## config.mk

```make
export PLATFORM = asap7
export DESIGN_NAME = byte_stream_decoder
export DESIGN_NICKNAME = d
export VERILOG_FILES = /design/src/rtl/kyber_pkg.sv /design/src/rtl/byte_stream_decoder.sv
export SDC_FILE = /design/constraint.sdc
export NUM_CORES = 1
export LEC_CHECK = 0
export BUFFER_PORTS_ARGS = -buffer_cell BUFx3_ASAP7_75t_R
export CAP_MARGIN = 20
export CORE_MARGIN = 1.2
export CORE_UTILIZATION = 45
export CORNER = BC
export DETAILED_ROUTE_END_ITERATION = 8
export PLACE_DENSITY_LB_ADDON = 0.3
export SYNTH_ARGS = -nofsm -noshare
export SYNTH_HDL_FRONTEND = slang
export SYNTH_SLANG_ARGS = --single-unit
```

## constraint.sdc

```tcl
# times in ps, capacitances in fF
create_clock -name clk -period 210 [get_ports clk]
set_input_delay 10.5 -clock clk [delete_from_list [all_inputs] [get_ports clk]]
set_output_delay 10.5 -clock clk [all_outputs]
set_load 5 [all_outputs]
```

## src/rtl/kyber_pkg.sv

```systemverilog
// Shared Kyber constants, coefficient type and decoder FSM states.
package kyber_pkg;

    localparam int KYBER_Q = 3329;
    localparam int KYBER_N = 256;

    typedef logic [11:0] coeff12_t;

    typedef enum logic [1:0] {
        IDLE = 2'd0,
        RUN  = 2'd1,
        DONE = 2'd2
    } dec_state_e;

    // True when a 12-bit coefficient is not a canonical residue mod q.
    function automatic logic coeff_ge_q(input coeff12_t c, input int unsigned q);
        return ({20'd0, c} >= q);
    endfunction

endpackage

```

## src/rtl/byte_stream_decoder.sv

```systemverilog
// Streaming ByteDecode_ELL: unpacks a little-endian byte stream into ELL-bit
// coefficients, one polynomial of 32*ELL bytes at a time, with valid/ready on
// both sides and a modulus range flag for 12-bit coefficients.
module byte_stream_decoder
    import kyber_pkg::*;
#(
    parameter int          ELL        = 12,
    parameter int          NUM_COEFFS = KYBER_N,
    parameter int unsigned Q          = KYBER_Q
) (
    input  logic           clk,
    input  logic           rst,
    input  logic           flush,
    input  logic           in_valid,
    output logic           in_ready,
    input  logic [7:0]     in_byte,
    output logic           out_valid,
    input  logic           out_ready,
    output logic [ELL-1:0] out_coeff,
    output logic [7:0]     out_index,
    output logic           out_last,
    output logic           out_range,
    output logic           range_err,
    output logic           poly_done
);

    // The accumulator never holds more than ELL-1 leftover bits plus one byte.
    localparam int                ACC_W     = ELL + 7;
    localparam int                BCNT_W    = $clog2(ACC_W + 1);
    localparam logic [BCNT_W-1:0] ELL_B     = BCNT_W'(ELL);
    localparam logic [BCNT_W-1:0] BYTE_B    = BCNT_W'(8);
    localparam logic [8:0]        BYTES_MAX = 9'(32 * ELL);
    localparam logic [7:0]        LAST_IDX  = 8'(NUM_COEFFS - 1);

    dec_state_e        state_q, state_d;
    logic [ACC_W-1:0]  acc_q, acc_d;
    logic [BCNT_W-1:0] bcnt_q, bcnt_d;
    logic [8:0]        bytes_in_q, bytes_in_d;
    logic [7:0]        coeff_idx_q, coeff_idx_d;
    logic              in_ready_q, in_ready_d;
    logic              out_valid_q, out_valid_d;
    logic [ELL-1:0]    out_coeff_q, out_coeff_d;
    logic [7:0]        out_index_q, out_index_d;
    logic              out_last_q, out_last_d;
    logic              out_range_q, out_range_d;
    logic              range_err_q, range_err_d;
    logic              poly_done_q, poly_done_d;

    logic              accept_s;
    logic              out_hs_s;
    logic              emit_s;
    coeff12_t          coeff_ext_s;

    assign accept_s    = in_valid && in_ready_q;
    assign out_hs_s    = out_valid_q && out_ready;
    // The output register reloads whenever it is empty or being drained this cycle.
    assign emit_s      = (state_q == RUN) && (bcnt_q >= ELL_B) && (!out_valid_q || out_ready);
    assign coeff_ext_s = coeff12_t'(acc_q[ELL-1:0]);

    // Next-state logic: accumulator, counters, output register and FSM.
    always_comb begin
        state_d     = state_q;
        acc_d       = acc_q;
        bcnt_d      = bcnt_q;
        bytes_in_d  = bytes_in_q;
        coeff_idx_d = coeff_idx_q;
        out_valid_d = out_valid_q;
        out_coeff_d = out_coeff_q;
        out_index_d = out_index_q;
        out_last_d  = out_last_q;
        out_range_d = out_range_q;
        range_err_d = range_err_q;
        poly_done_d = 1'b0;

        if (out_hs_s) begin
            out_valid_d = 1'b0;
            range_err_d = range_err_q | out_range_q;
        end else begin
            out_valid_d = out_valid_q;
        end

        if (emit_s) begin
            acc_d       = acc_q >> ELL;
            bcnt_d      = bcnt_q - ELL_B;
            out_valid_d = 1'b1;
            out_coeff_d = acc_q[ELL-1:0];
            out_index_d = coeff_idx_q;
            out_last_d  = (coeff_idx_q == LAST_IDX);
            out_range_d = (ELL == 12) && coeff_ge_q(coeff_ext_s, Q);
            if (coeff_idx_q != LAST_IDX) begin
                coeff_idx_d = coeff_idx_q + 8'd1;
            end else begin
                coeff_idx_d = coeff_idx_q;
            end
        end else begin
            acc_d  = acc_q;
            bcnt_d = bcnt_q;
        end

        // New byte lands just above the bits still waiting in the accumulator.
        if (accept_s) begin
            acc_d  = acc_d | (ACC_W'(in_byte) << bcnt_d);
            bcnt_d = bcnt_d + BYTE_B;
            if (bytes_in_q != BYTES_MAX) begin
                bytes_in_d = bytes_in_q + 9'd1;
            end else begin
                bytes_in_d = bytes_in_q;
            end
        end else begin
            bytes_in_d = bytes_in_q;
        end

        case (state_q)
            IDLE: begin
                state_d = RUN;
            end
            RUN: begin
                if (out_hs_s && out_last_q) begin
                    state_d     = DONE;
                    poly_done_d = 1'b1;
                end else begin
                    state_d = RUN;
                end
            end
            DONE: begin
                state_d     = RUN;
                acc_d       = '0;
                bcnt_d      = '0;
                bytes_in_d  = 9'd0;
                coeff_idx_d = 8'd0;
                range_err_d = 1'b0;
            end
            default: begin
                state_d = IDLE;
            end
        endcase

        // Computed from next-state values so the registered in_ready matches its
        // definition on the current state without a path from out_ready.
        in_ready_d = (state_d == RUN) && (bcnt_d < ELL_B) && (bytes_in_d < BYTES_MAX);
    end

    // State register with synchronous active-low reset; flush acts identically.
    always_ff @(posedge clk) begin
        if (!rst || flush) begin
            state_q     <= IDLE;
            acc_q       <= '0;
            bcnt_q      <= '0;
            bytes_in_q  <= 9'd0;
            coeff_idx_q <= 8'd0;
            in_ready_q  <= 1'b0;
            out_valid_q <= 1'b0;
            out_coeff_q <= '0;
            out_index_q <= 8'd0;
            out_last_q  <= 1'b0;
            out_range_q <= 1'b0;
            range_err_q <= 1'b0;
            poly_done_q <= 1'b0;
        end else begin
            state_q     <= state_d;
            acc_q       <= acc_d;
            bcnt_q      <= bcnt_d;
            bytes_in_q  <= bytes_in_d;
            coeff_idx_q <= coeff_idx_d;
            in_ready_q  <= in_ready_d;
            out_valid_q <= out_valid_d;
            out_coeff_q <= out_coeff_d;
            out_index_q <= out_index_d;
            out_last_q  <= out_last_d;
            out_range_q <= out_range_d;
            range_err_q <= range_err_d;
            poly_done_q <= poly_done_d;
        end
    end

    assign in_ready  = in_ready_q;
    assign out_valid = out_valid_q;
    assign out_coeff = out_coeff_q;
    assign out_index = out_index_q;
    assign out_last  = out_last_q;
    assign out_range = out_range_q;
    assign range_err = range_err_q;
    assign poly_done = poly_done_q;

endmodule

```

# == After elaboration in Yosys (flattened, before gate mapping) ==
# Cells that the tools add are included.
# word_totals
reg_bits,69
input_bits,13
out_inout_bits,26
wordCells,61
# classes
addsub,4
n_lt_le_gt_ge,4
eq_ne,6
shift,1
n_mux,13
bitwise_logic,3
n_reduce_logical,17
# ops
operator,n
$mux W19,2
$mux W9,3
$or A19 B19 Y19,1
$shl A8 B5 Y19,1
$mux W5,3
$ge A12 B12 Y1 const B,1
$add A9 B1 Y9 const B,1
$lt A9 B9 Y1 const B,1
$ne A9 B9 Y1 const B,1
$add A8 B1 Y8 const B,1
$eq A8 B8 Y1 const B,1
$ne A8 B8 Y1 const B,1
$logic_and A1 B1 Y1,7
$reduce_or A2 Y1,3
$add A5 B4 Y5 const B,1
$ge A5 B4 Y1 const B,1
$lt A5 B4 Y1 const B,1
$sub A5 B4 Y5 const B,1
$eq A2 B1 Y1 const B,2
$pmux W2 S2,1
$mux W1,3
$eq A2 B2 Y1 const B,1
$logic_not A1 Y1,2
$logic_not A2 Y1,1
other kinds (6),7

# == Longest topological paths before layout ==
# Gate-level depths: netlist of run 1.
# depth
ltp_word,10
depth_mapped,7
mapped_depth_nobuf,5

# == Worst setup path after synthesis of run 1 ==
# Ideal clock, no wire load.
# synth_timing
path_kind,reg-to-reg
start,register out_valid_q (netlist: out_valid)
end,register out_coeff_q[10] (netlist: out_coeff[10])
setup_ps,15.2
arrival_ps,180.2
required_ps,194.8
slack_ps,14.5
path_stages_with_launch,7
path_buffers,3
period_less_slack_ps,195.5
path_cell_list,DFFHQNx1 -> OR2x2 -> AND4x1 -> BUFx2 -> BUFx2 -> BUFx2 -> OA211x2
# synth_via
elab_chain_cells,3
# synth_rtl
element,line,source
from (decl),byte_stream_decoder.sv:41,"logic out_valid_q, out_valid_d;"
from (signal assigned),byte_stream_decoder.sv:166,out_valid_q <= out_valid_d;
$logic_not A1 Y1,byte_stream_decoder.sv:57,assign emit_s = (state_q == RUN) && (bcnt_q >= ELL_B) && (!out_valid_q || out_ready);
$logic_or A1 B1 Y1,byte_stream_decoder.sv:57,
$logic_and A1 B1 Y1,byte_stream_decoder.sv:57,
to (signal assigned),byte_stream_decoder.sv:167,out_coeff_q <= out_coeff_d;
to (decl),byte_stream_decoder.sv:42,"logic [ELL-1:0] out_coeff_q, out_coeff_d;"
# No other way between the ends.
# A chain may end at the register's enable or synchronous reset.

# == Worst setup path in the final report of run 1 ==
# layout_timing
start,register out_valid_q (netlist: out_valid)
end,register acc_q[15]
# layout_via
elab_chain_cells,7
word_cells_on_any_way,8
cone_classes,shift (1); mux (3); bitwise (1); reduce/logical (3)
# layout_rtl
element,line,source
$logic_not A1 Y1 *,byte_stream_decoder.sv:57,
$logic_or A1 B1 Y1 *,byte_stream_decoder.sv:57,
$logic_and A1 B1 Y1 *,byte_stream_decoder.sv:57,
$mux W5,byte_stream_decoder.sv:82,if (emit_s) begin
$shl A8 B5 Y19,byte_stream_decoder.sv:102,acc_d = acc_d | (ACC_W'(in_byte) << bcnt_d);
$or A19 B19 Y19,byte_stream_decoder.sv:102,
$mux W19 *,byte_stream_decoder.sv:101,if (accept_s) begin
to (signal assigned),byte_stream_decoder.sv:147,acc_q <= '0;
to (signal assigned),byte_stream_decoder.sv:161,acc_q <= acc_d;
to (decl),byte_stream_decoder.sv:36,"logic [ACC_W-1:0] acc_q, acc_d;"
# Mark *: on every way between the ends. The rest lies on a longest branch, timed or not.

==> results.md, run 1 <==
* Outcome: finished clean
* Final number of hold-violating endpoints at 0
* Final Slew Violations at 0
* Crit Path Category: reg -> reg
* WP data required at about 240 ps
* R2R setup slack at around 5.5 ps
* IO buf count at 38
* First-pass GRT wire length at 1.69 mm
* M4 Resource Use GR at between 2 and 2.5%
* Slowest cell delay on critical path at between 40 and 50 ps
* GP Congestion at ~0.55
* Pleak at 0.0417 µW
* Crit path launch type: register
* End of the worst hold path: range_err
* Hold Crit Class: in -> reg
* I/O Pins at 39
* Final TNS setup at 0 ps
* Final worst slack at around 5.5 ps
* Drt first pass iters at 4
* RSZ-0062 raised after global routing: no
* Drt via density at 7.05
* Bufs and invs on worst path at 0
* Synth Area per Inst at approximately 0.12 µm²
* Fin Clk Skew at 3.91 ps
* Crit Path Max Fanout at 8
* Slew margin rel. at roughly four fifths
* Crit-path cells: OR2x2 -> AND4x2 -> AOI22x1 -> OR4x1 -> OAI22x1
* Core area at ~110 µm²
* Cell variety after synth at 32
* Slowest-stage cell, CP: DFFHQNx1
* PD cells at ~16,000 nW/µm²
* Worst-margin pin slew at just over 60 ps
* Worst r2r path cells at 5
* Hold path cells at 4
* CP Depth at 5
* Die width at approximately 13 µm
* Gr usage total at between 7 and 8%
* RR Endpoint: acc_q[15]
* Maximum number of pins on one net before global-route repair at 34
* Syn Inst Count at slightly above 400
* Seq/Total Area, Yosys at between 30 and 40%
* N_diodes at 0
* Post-Syn Area at ~51 µm²
* Wire length per cell at roughly 1.9 µm
* Critical hold path startpoint: out_ready
* Share of cells above drive strength 1 at a little under two fifths
* Std cell rows at 38
* Post-layout min period at around 200 ps
* Vias at about 3,900
* Fin nets at between 400 and 500
* Vias in the first global route at about 3,500
* #FFs+latches synth at 67
* Max Root-Sink Buffers at 2
* Setup crit end kind: register
* Area delta synth->final at 16.6%
* Die span in y at ~13 µm
* Core Util, Final at between 50% and 60%
* Num Clock Sinks at 67
* Clk Latency, worst-skew pair at 46 ps
* Die area at ~170 µm²
* DP HPWL at 758 µm
* Final WL at 1.04 mm
* Maximum vdd drop at roughly 6600 µV
* Syn Nets at 420
* Num CTS Buffers at 9
* Most frequent cells in the layout: 67 x DFFHQNx1, 58 x INVx1, 56 x BUFx3
* Reg2reg start: out_valid
* Root Driver: BUFx2
* Starting Density at a little under half
* Final period util at between 90% and 100%
* Max-Cap Viols at 0
* Antenna Nets Post-Route at 0
* Post-CTS setup buffers at 0
* M4 routed WL at 110 µm
* Overflow after GRT at 0
* H-tree levels at 3
* Clock-pin transition on the worst setup and hold timing paths at 24 ps
* Setup violators final at 0
* Commonest non-fill, non-tap cell in the layout: DFFHQNx1
* M2 WL at 408 µm
* GR Layer Usage M2 at ~19%
* Yosys warning count at 1
* Fmax at approximately 4900 MHz
* Routing usage on M3 at 14.6%
* CP Data Arrival Time at ~240 ps
* TritonCTS clock tree: done
* DRC errors left at 0
* Drt initial violations at between 100 and 150
* Routed wl M3 at just under 500 µm
* GR peak layer: M2
* Pre-CTS setup slack at approximately 14 ps
* Delay-heaviest family, CP: simple AND/OR/NAND/NOR gates
-- what timing repair did --
action,4_1_cts,5_1_grt
hold buffers,14,0
resized for setup,0,0
hold endpoints to repair,13,0
-- how the worst max path moves through the flow --
stage,from,end,slack (ps)
after detailed placement,out_valid,acc_q[15],14
after floorplan,out_valid,out_coeff[10],15
after global routing,out_valid,acc_q[15],0.09
after global placement,out_valid,acc_q[15],14
final,out_valid,acc_q[15],5
after CTS,out_valid,acc_q[15],8
-- logic make-up (layout without fill, tap and decap cells) --
group           after synthesis  in the layout  synth area share [%]
simple gates                162            162                  29.7
compound gates               85             85                  19.7
buf+inv                      84            147                  9.31
flops                        67             67                  38.5
xor+xnor                      8              8                  2.53
fa+ha+maj                     1              1                 0.259
-- state kept, by name, summed over array words and instances (netlist names) --
| signal | flops |
|---|---|
| acc_q | 19 |
| bcnt_q | 3 |
| bytes_in_q | 9 |
| coeff_idx_q | 8 |
| in_ready | 1 |
| out_coeff | 12 |
| out_index | 8 |
| out_last | 1 |
| out_range | 1 |
| out_valid | 1 |
| poly_done | 1 |
| range_err | 1 |
| state_q | 2 |
-- routing by layer --
metal | vias to the layer above | share of wire [%]
M1 | 1542 | -
M2 | 2026 | 39
M3 | 252 | 48
M4 | 32 | 11
M5 | 0 | 2.4
M6 | 0 | 0
M7 | - | 0
-- tightest hold or removal path: cells and delay by family --
kind / cells / cell delay (ps)
AO/OA/AOI/OAI: 1 / 16
buffers and inverters: 2 / 24
AND/OR/NAND/NOR: 1 / 12
-- cell usage after synthesis (all sizes together) --
cell type  count  share of area [%]
AND3          22                3.8
OR3           18                3.1
OA211         30                6.9
OR2            5               0.86
BUF           26                4.3
OR5            2               0.46
AND4          22                4.5
XNOR2          7                2.2
OAI22          8                2.3
AO221          2               0.57
AO21           9                1.6
OR4           15                3.0
AOI21          3               0.69
XOR2           1               0.32
NOR3           2               0.63
AO211          2               0.92
INV           58                5.0
NAND2         39                6.7
DFFHQN        67                 39
OAI21          5                1.1
AND2          27                4.7
AND5           5                1.1
AO32           9                2.1
MAJ            1               0.26
OA21          16                3.2
AOI22          1               0.29
NOR2           5               0.86
-- area by class of cell --
class / instances / area [µm²]
clock inverter: 1 / 0.0729
fill: 591 / 48.9
inverter: 58 / 2.54
timing repair buffer: 73 / 6.36
tap: 76 / 2.22
sequential: 67 / 19.5
multi-input combinational: 256 / 26.5
clock buffer: 15 / 1.98
-- metrics by stage --
stage | instance area, µm² | total power, µW | hold WS, ps | std cells
after global placement | 56.1 | 556 | 30.0 | 516
after CTS | 59.2 | 955 | 1.32 | 546
final | 59.2 | 954 | 2.56 | 546
after floorplan | 50.7 | 539 | 13.1 | 407
after global routing | 59.2 | 976 | 0.294 | 546
after detailed placement | 56.1 | 557 | 30.1 | 516
-- report_power, final --
group / switching (µW) / leakage (µW) / internal [µW]
sequential: 1.96 / 0.0110 / 479
clock: 175 / 0.00171 / 236
combinational: 34.5 / 0.0290 / 27.2
total: 212 / 0.0417 / 742
(Power assumes the default switching activity.)
==> inputs of run 2 (changes only) <==
- CELL_PAD_IN_SITES_DETAIL_PLACEMENT: not set -> 0
- CELL_PAD_IN_SITES_GLOBAL_PLACEMENT: not set -> 2
- CORE_UTILIZATION: 45 -> 39
==> results.md, run 2 (synthesis results as in run 1) <==
* Outcome: finished clean
* Worst r2r path cells at 5
* Std cell rows at 41
* Die area at 191 µm²
* DRC errors left at 0
* Drt initial violations at 140
* Fmax at 4990 MHz
* Most frequent cells in the layout: 67 x DFFHQNx1, 64 x BUFx3, 58 x INVx1
* Drt via density at approximately 6.9
* Num CTS Buffers at 9
* Area delta synth->final at 18.0%
* RR Endpoint: acc_q[15]
* DP HPWL at 829 µm
* Maximum number of pins on one net before global-route repair at 32
* Crit Path Category: reg -> reg
* Final Slew Violations at 0
* Final period util at a little over nine tenths
* Crit path launch type: register
* Fin nets at just under 500
* Crit-path cells: OR2x2 -> AND4x2 -> AOI22x1 -> OR4x2 -> OAI22x1
* Overflow after GRT at 0
* First-pass GRT wire length at approximately 1.7 mm
* Slowest cell delay on critical path at 44 ps
* N_diodes at 0
* Slew margin rel. at between 80% and 90%
* Switching part of the total at 22.1%
* M4 routed WL at between 70 and 80 µm
* Max reg flops at 19
* Setup crit end kind: register
* RSZ-0062 raised after global routing: no
* Slowest-stage cell, CP: DFFHQNx1
* Critical Path Start: out_valid
* Clock Power Share at just over 40%
* CP Data Arrival Time at around 230 ps
* WP data required at 244 ps
* Maximum vdd drop at between 3000 and 4000 µV
* Post-layout min period at about 200 ps
* Setup violators final at 0
* Final WL at approximately 1.1 mm
* M2 WL at around 470 µm
* Total power at 921 µW
* I/O Pins at 39
* Vias at roughly 3,900
* Num Clock Sinks at 67
* Placed cell count at 530
* Hold Crit Class: in -> reg
* Root Driver: BUFx4
* Die span in y at between 10 and 15 µm
* Logic pwr share at roughly 7%
* IO buf count at 38
* Sequential share of power at 52.6%
* Clk Latency, worst-skew pair at roughly 46 ps
* Final TNS setup at 0 ps
* Final number of hold-violating endpoints at 0
* Gr usage total at about 7%
* Fin Clk Skew at 3.17 ps
* Max Root-Sink Buffers at 2
* Psw at 204 µW
* Core area at 126 µm²
* Antenna Nets Post-Route at 0
* Max layer used: M5
* Worst-margin pin slew at approximately 58 ps
* Non-Filler Instances at 560
* Post-CTS setup buffers at 0
* R2R setup slack at between 9 and 10 ps
* Vias in the first global route at 3,506
* H-tree levels at 3
* TritonCTS clock tree: done
* Reg2reg start: out_valid
* Top reg by flops: acc_q
* Routed wl M3 at slightly above 500 µm
* Clock-pin transition on the worst setup and hold timing paths at between 15 and 20 ps
* GP Congestion at around 0.55
* PD cells at between 15,000 and 20,000 nW/µm²
* Die width at 13.8 µm
* Share of cells above drive strength 1 at between 30% and 40%
* Internal power consumption at around 700 µW
* Commonest non-fill, non-tap cell in the layout: DFFHQNx1
* Critical Path Sink: acc_q[15]
* Max-Cap Viols at 0
* Wire length per cell at ~1.9 µm
* Crit Path Max Fanout at 8
* Starting Density at about two fifths
* Drt first pass iters at 4
* Pleak at 0.0424 µW
-- run 2: cell types whose count changed in the layout (fill, tap and decap cells not counted), sizes merged --
cell / change
INV: -1
BUF: +9
-- run 2: worst min path at each step --
stage | end | depth (start not counted) | start | slack (ps)
after detailed placement | acc_q[3] | 2 | in_byte[3] | 30
after floorplan | acc_q[0] | 1 | in_byte[0] | 13
after global routing | bcnt_q[4] | 4 | in_valid | 0.6
after CTS | bcnt_q[4] | 4 | in_valid | 0.7
final | out_range | 5 | flush | 2
after global placement | acc_q[3] | 2 | in_byte[3] | 30
-- run 2: power groups by stage --
stage / Sequential [µW] / Combinational [µW] / Clock [µW]
6_report: 484 / 64.8 / 372
5_1_grt: 484 / 67.3 / 391
4_1_cts: 484 / 64.4 / 376
3_5_place_dp: 501 / 58.2 / 0
3_3_place_gp: 501 / 58.1 / 0
2_1_floorplan: 501 / 37.9 / 0
-- run 2: layout make-up --
type / count / area (µm²)
Tap cell: 82 / 2.39
Fill cell: 653 / 65.6
Timing Repair Buffer: 82 / 7.13
Clock buffer: 15 / 1.81
Inverter: 58 / 2.54
Sequential cell: 67 / 19.5
Multi-Input combinational cell: 256 / 26.5
-- run 2: timing repair --
action | in CTS | in global routing
hold buffers | 15 | 0
endpoints found under the setup margin | 0 | 1
endpoints found under the hold margin | 12 | 0
resized for setup | 0 | 1
-- run 2: critical path, delay by kind of cell (launching register included) --
| kind | cells | cell delay (ps) |
|---|---|---|
| compound gates | 2 | 31 |
| flops | 1 | 44 |
| simple gates | 3 | 108 |
-- run 2: stage by stage --
stage | area [µm²] | utilization (%) | hold WS, ps | setup WS, ps
2_1_floorplan | 50.7 | - | 13.1 | 14.5
3_5_place_dp | 57.0 | 45.4 | 30.2 | 10.8
4_1_cts | 59.9 | 47.7 | 0.725 | 6.67
5_1_grt | 59.9 | 47.7 | 0.561 | 5.33
3_3_place_gp | 57.0 | 45.4 | 29.8 | 10.9
6_report | 59.9 | 47.7 | 2.02 | 9.76
-- run 2: per-layer routing --
| metal | GRT usage [%] | vias up |
|---|---|---|
| M7 | 0 | - |
| M6 | 0 | 0 |
| M5 | 1.93 | 0 |
| M4 | 1.85 | 23 |
| M3 | 13.2 | 191 |
| M2 | 17.0 | 2078 |
| M1 | - | 1559 |
==> inputs of run 3 (changes only) <==
- CORE_UTILIZATION: 39 -> 35
==> results.md, run 3 (synthesis results as in run 1) <==
* Post-route cell area at between 50 and 60 µm²
* Final Slew Violations at 0
* Hold Crit Class: in -> reg
* IO buf count at 38
* Root Driver: BUFx4
* Die span in y at approximately 14 µm
* Final worst slack at 8.46 ps
* Reg2reg start: bcnt_q[4]
* Clock-pin transition on the worst setup and hold timing paths at 14 ps
* Crit Path Max Fanout at 18
* DRC errors left at 0
* First-pass GRT wire length at around 1.7 mm
* Num Clock Sinks at 67
* Routed wl M3 at 498 µm
* Drt first pass iters at 4
* Fin nets at between 400 and 500
* Sequential share of power at roughly 57%
* Outcome: finished clean
* Pleak at 0.0417 µW
* N_diodes at 0
* Drt initial violations at 122
* Final number of hold-violating endpoints at 0
* Max Root-Sink Buffers at 2
* Post-CTS setup buffers at 0
* Logic pwr share at approximately 7.4%
* Vias at approximately 3,800
* Drt via density at 6.87
* Worst-margin pin slew at approximately 57 ps
* Maximum vdd drop at between 3000 and 4000 µV
* Crit-path cells: BUFx6f -> INVx1 -> AND4x2 -> AOI22x1 -> OR4x2 -> OAI22x1
* Starting Density at 35.6%
* Internal power consumption at ~660 µW
* Crit path launch type: register
* Slew margin rel. at 82.2%
* I/O Pins at 39
* Clock Power Share at between 30% and 40%
* Slowest cell delay on critical path at roughly 44 ps
* Final period util at between 90% and 100%
* TritonCTS clock tree: done
* Most frequent cells in the layout: 67 x DFFHQNx1, 58 x INVx1, 56 x BUFx3
* Vias in the first global route at around 3,500
* Switching part of the total at between 20% and 30%
* Post-layout min period at around 200 ps
* RSZ-0062 raised after global routing: no
* WHS at 1.63 ps
* Fin Clk Skew at 3.08 ps
* Core area at about 140 µm²
* Overflow after GRT at 0
* Clk Latency, worst-skew pair at between 40 and 50 ps
* Psw at between 150 and 200 µW
* Crit Path Category: reg -> reg
* Multi-input gate area at 26.5 µm²
* Critical hold path startpoint: in_valid
* DP HPWL at around 810 µm
* Cell Area, Placed at 56.9 µm²
* H-tree levels at 3
* Die width at approximately 14 µm
* Pre-CTS setup slack at roughly 15 ps
* Slowest-stage cell, CP: OR4x2
* Max-Cap Viols at 0
* Final WL at 1.08 mm
* Wire length per cell at 1.93 µm
* Die area at ~210 µm²
* Critical Path Start: bcnt_q[4]
* Std cell rows at 44
* M4 routed WL at around 50 µm
* Share of cells above drive strength 1 at 38.4%
* Gr usage total at 6.33%
* GP Congestion at 0.537
* Final TNS setup at 0 ps
* Maximum number of pins on one net before global-route repair at 31
* Max reg flops at 19
* Commonest non-fill, non-tap cell in the layout: DFFHQNx1
* Num CTS Buffers at 9
* PD cells at around 14,000 nW/µm²
* WP data required at 242 ps
* Area delta synth->final at 16.8%
* CP Data Arrival Time at between 200 and 250 ps
* Setup violators final at 0
* Fmax at between 4000 and 5000 MHz
* Register area at between 15 and 20 µm²
* Layout fillers at between 700 and 800
* Top reg by flops: acc_q
* M2 WL at approximately 500 µm
* Setup crit end kind: register
* Antenna Nets Post-Route at 0
[run 3: routing by layer]
layer,vias up,track usage (%),share of wire (%)
M1,1545,-,-
M2,2103,15.4,46
M3,152,11.9,46
M4,27,1.13,4.6
M5,0,2.39,2.7
M6,0,0,0
M7,-,0,0
[run 3: area by class of cell]
cell class	count	share of cell area, %
Multi-Input combinational cell	256	44.7
Inverter	58	4.28
Tap cell	88	4.33
Sequential cell	67	33.0
Clock buffer	11	2.14
Timing Repair Buffer	77	11.6
[run 3: timing repair]
action,4_1_cts,5_1_grt
gates resized for setup,0,1
endpoints found under the hold margin,13,1
hold buffers,14,1
endpoints found under the setup margin,0,1
[run 3: critical path: cells and delay by family, from the launching register on]
family / cells / cell delay (ps)
AOI/OAI and AO/OA: 2 / 29
and+or+nand+nor: 2 / 77
buffers and inverters: 2 / 33
DFF: 1 / 41
[run 3: power by group through the flow]
stage / sequential (µW) / clock, µW / combinational [µW]
2_1_floorplan: 501 / 0 / 37.9
3_3_place_gp: 501 / 0 / 57.2
3_5_place_dp: 501 / 0 / 57.1
4_1_cts: 485 / 303 / 62.9
5_1_grt: 484 / 317 / 66.1
6_report: 485 / 298 / 63.0
[run 3: path summary, 6_finish.rpt]
| kind | cells after the start | slack (ps) | to |
|---|---|---|---|
| max reg2reg | 6 | 8 | acc_q[15] |
| max | 6 | 8 | acc_q[15] |
| min | 4 | 2 | bcnt_q[4] |
| min reg2reg | 1 | 37 | acc_q[14] |
[run 3: metrics by stage]
step                      instances  power (µW)  util (%)
after floorplan                 407         539         -
after CTS                       556         851      41.6
after detailed placement        531         558      39.9
final                           557         846      41.6
after global routing            557         867      41.6
after global placement          531         558      39.9
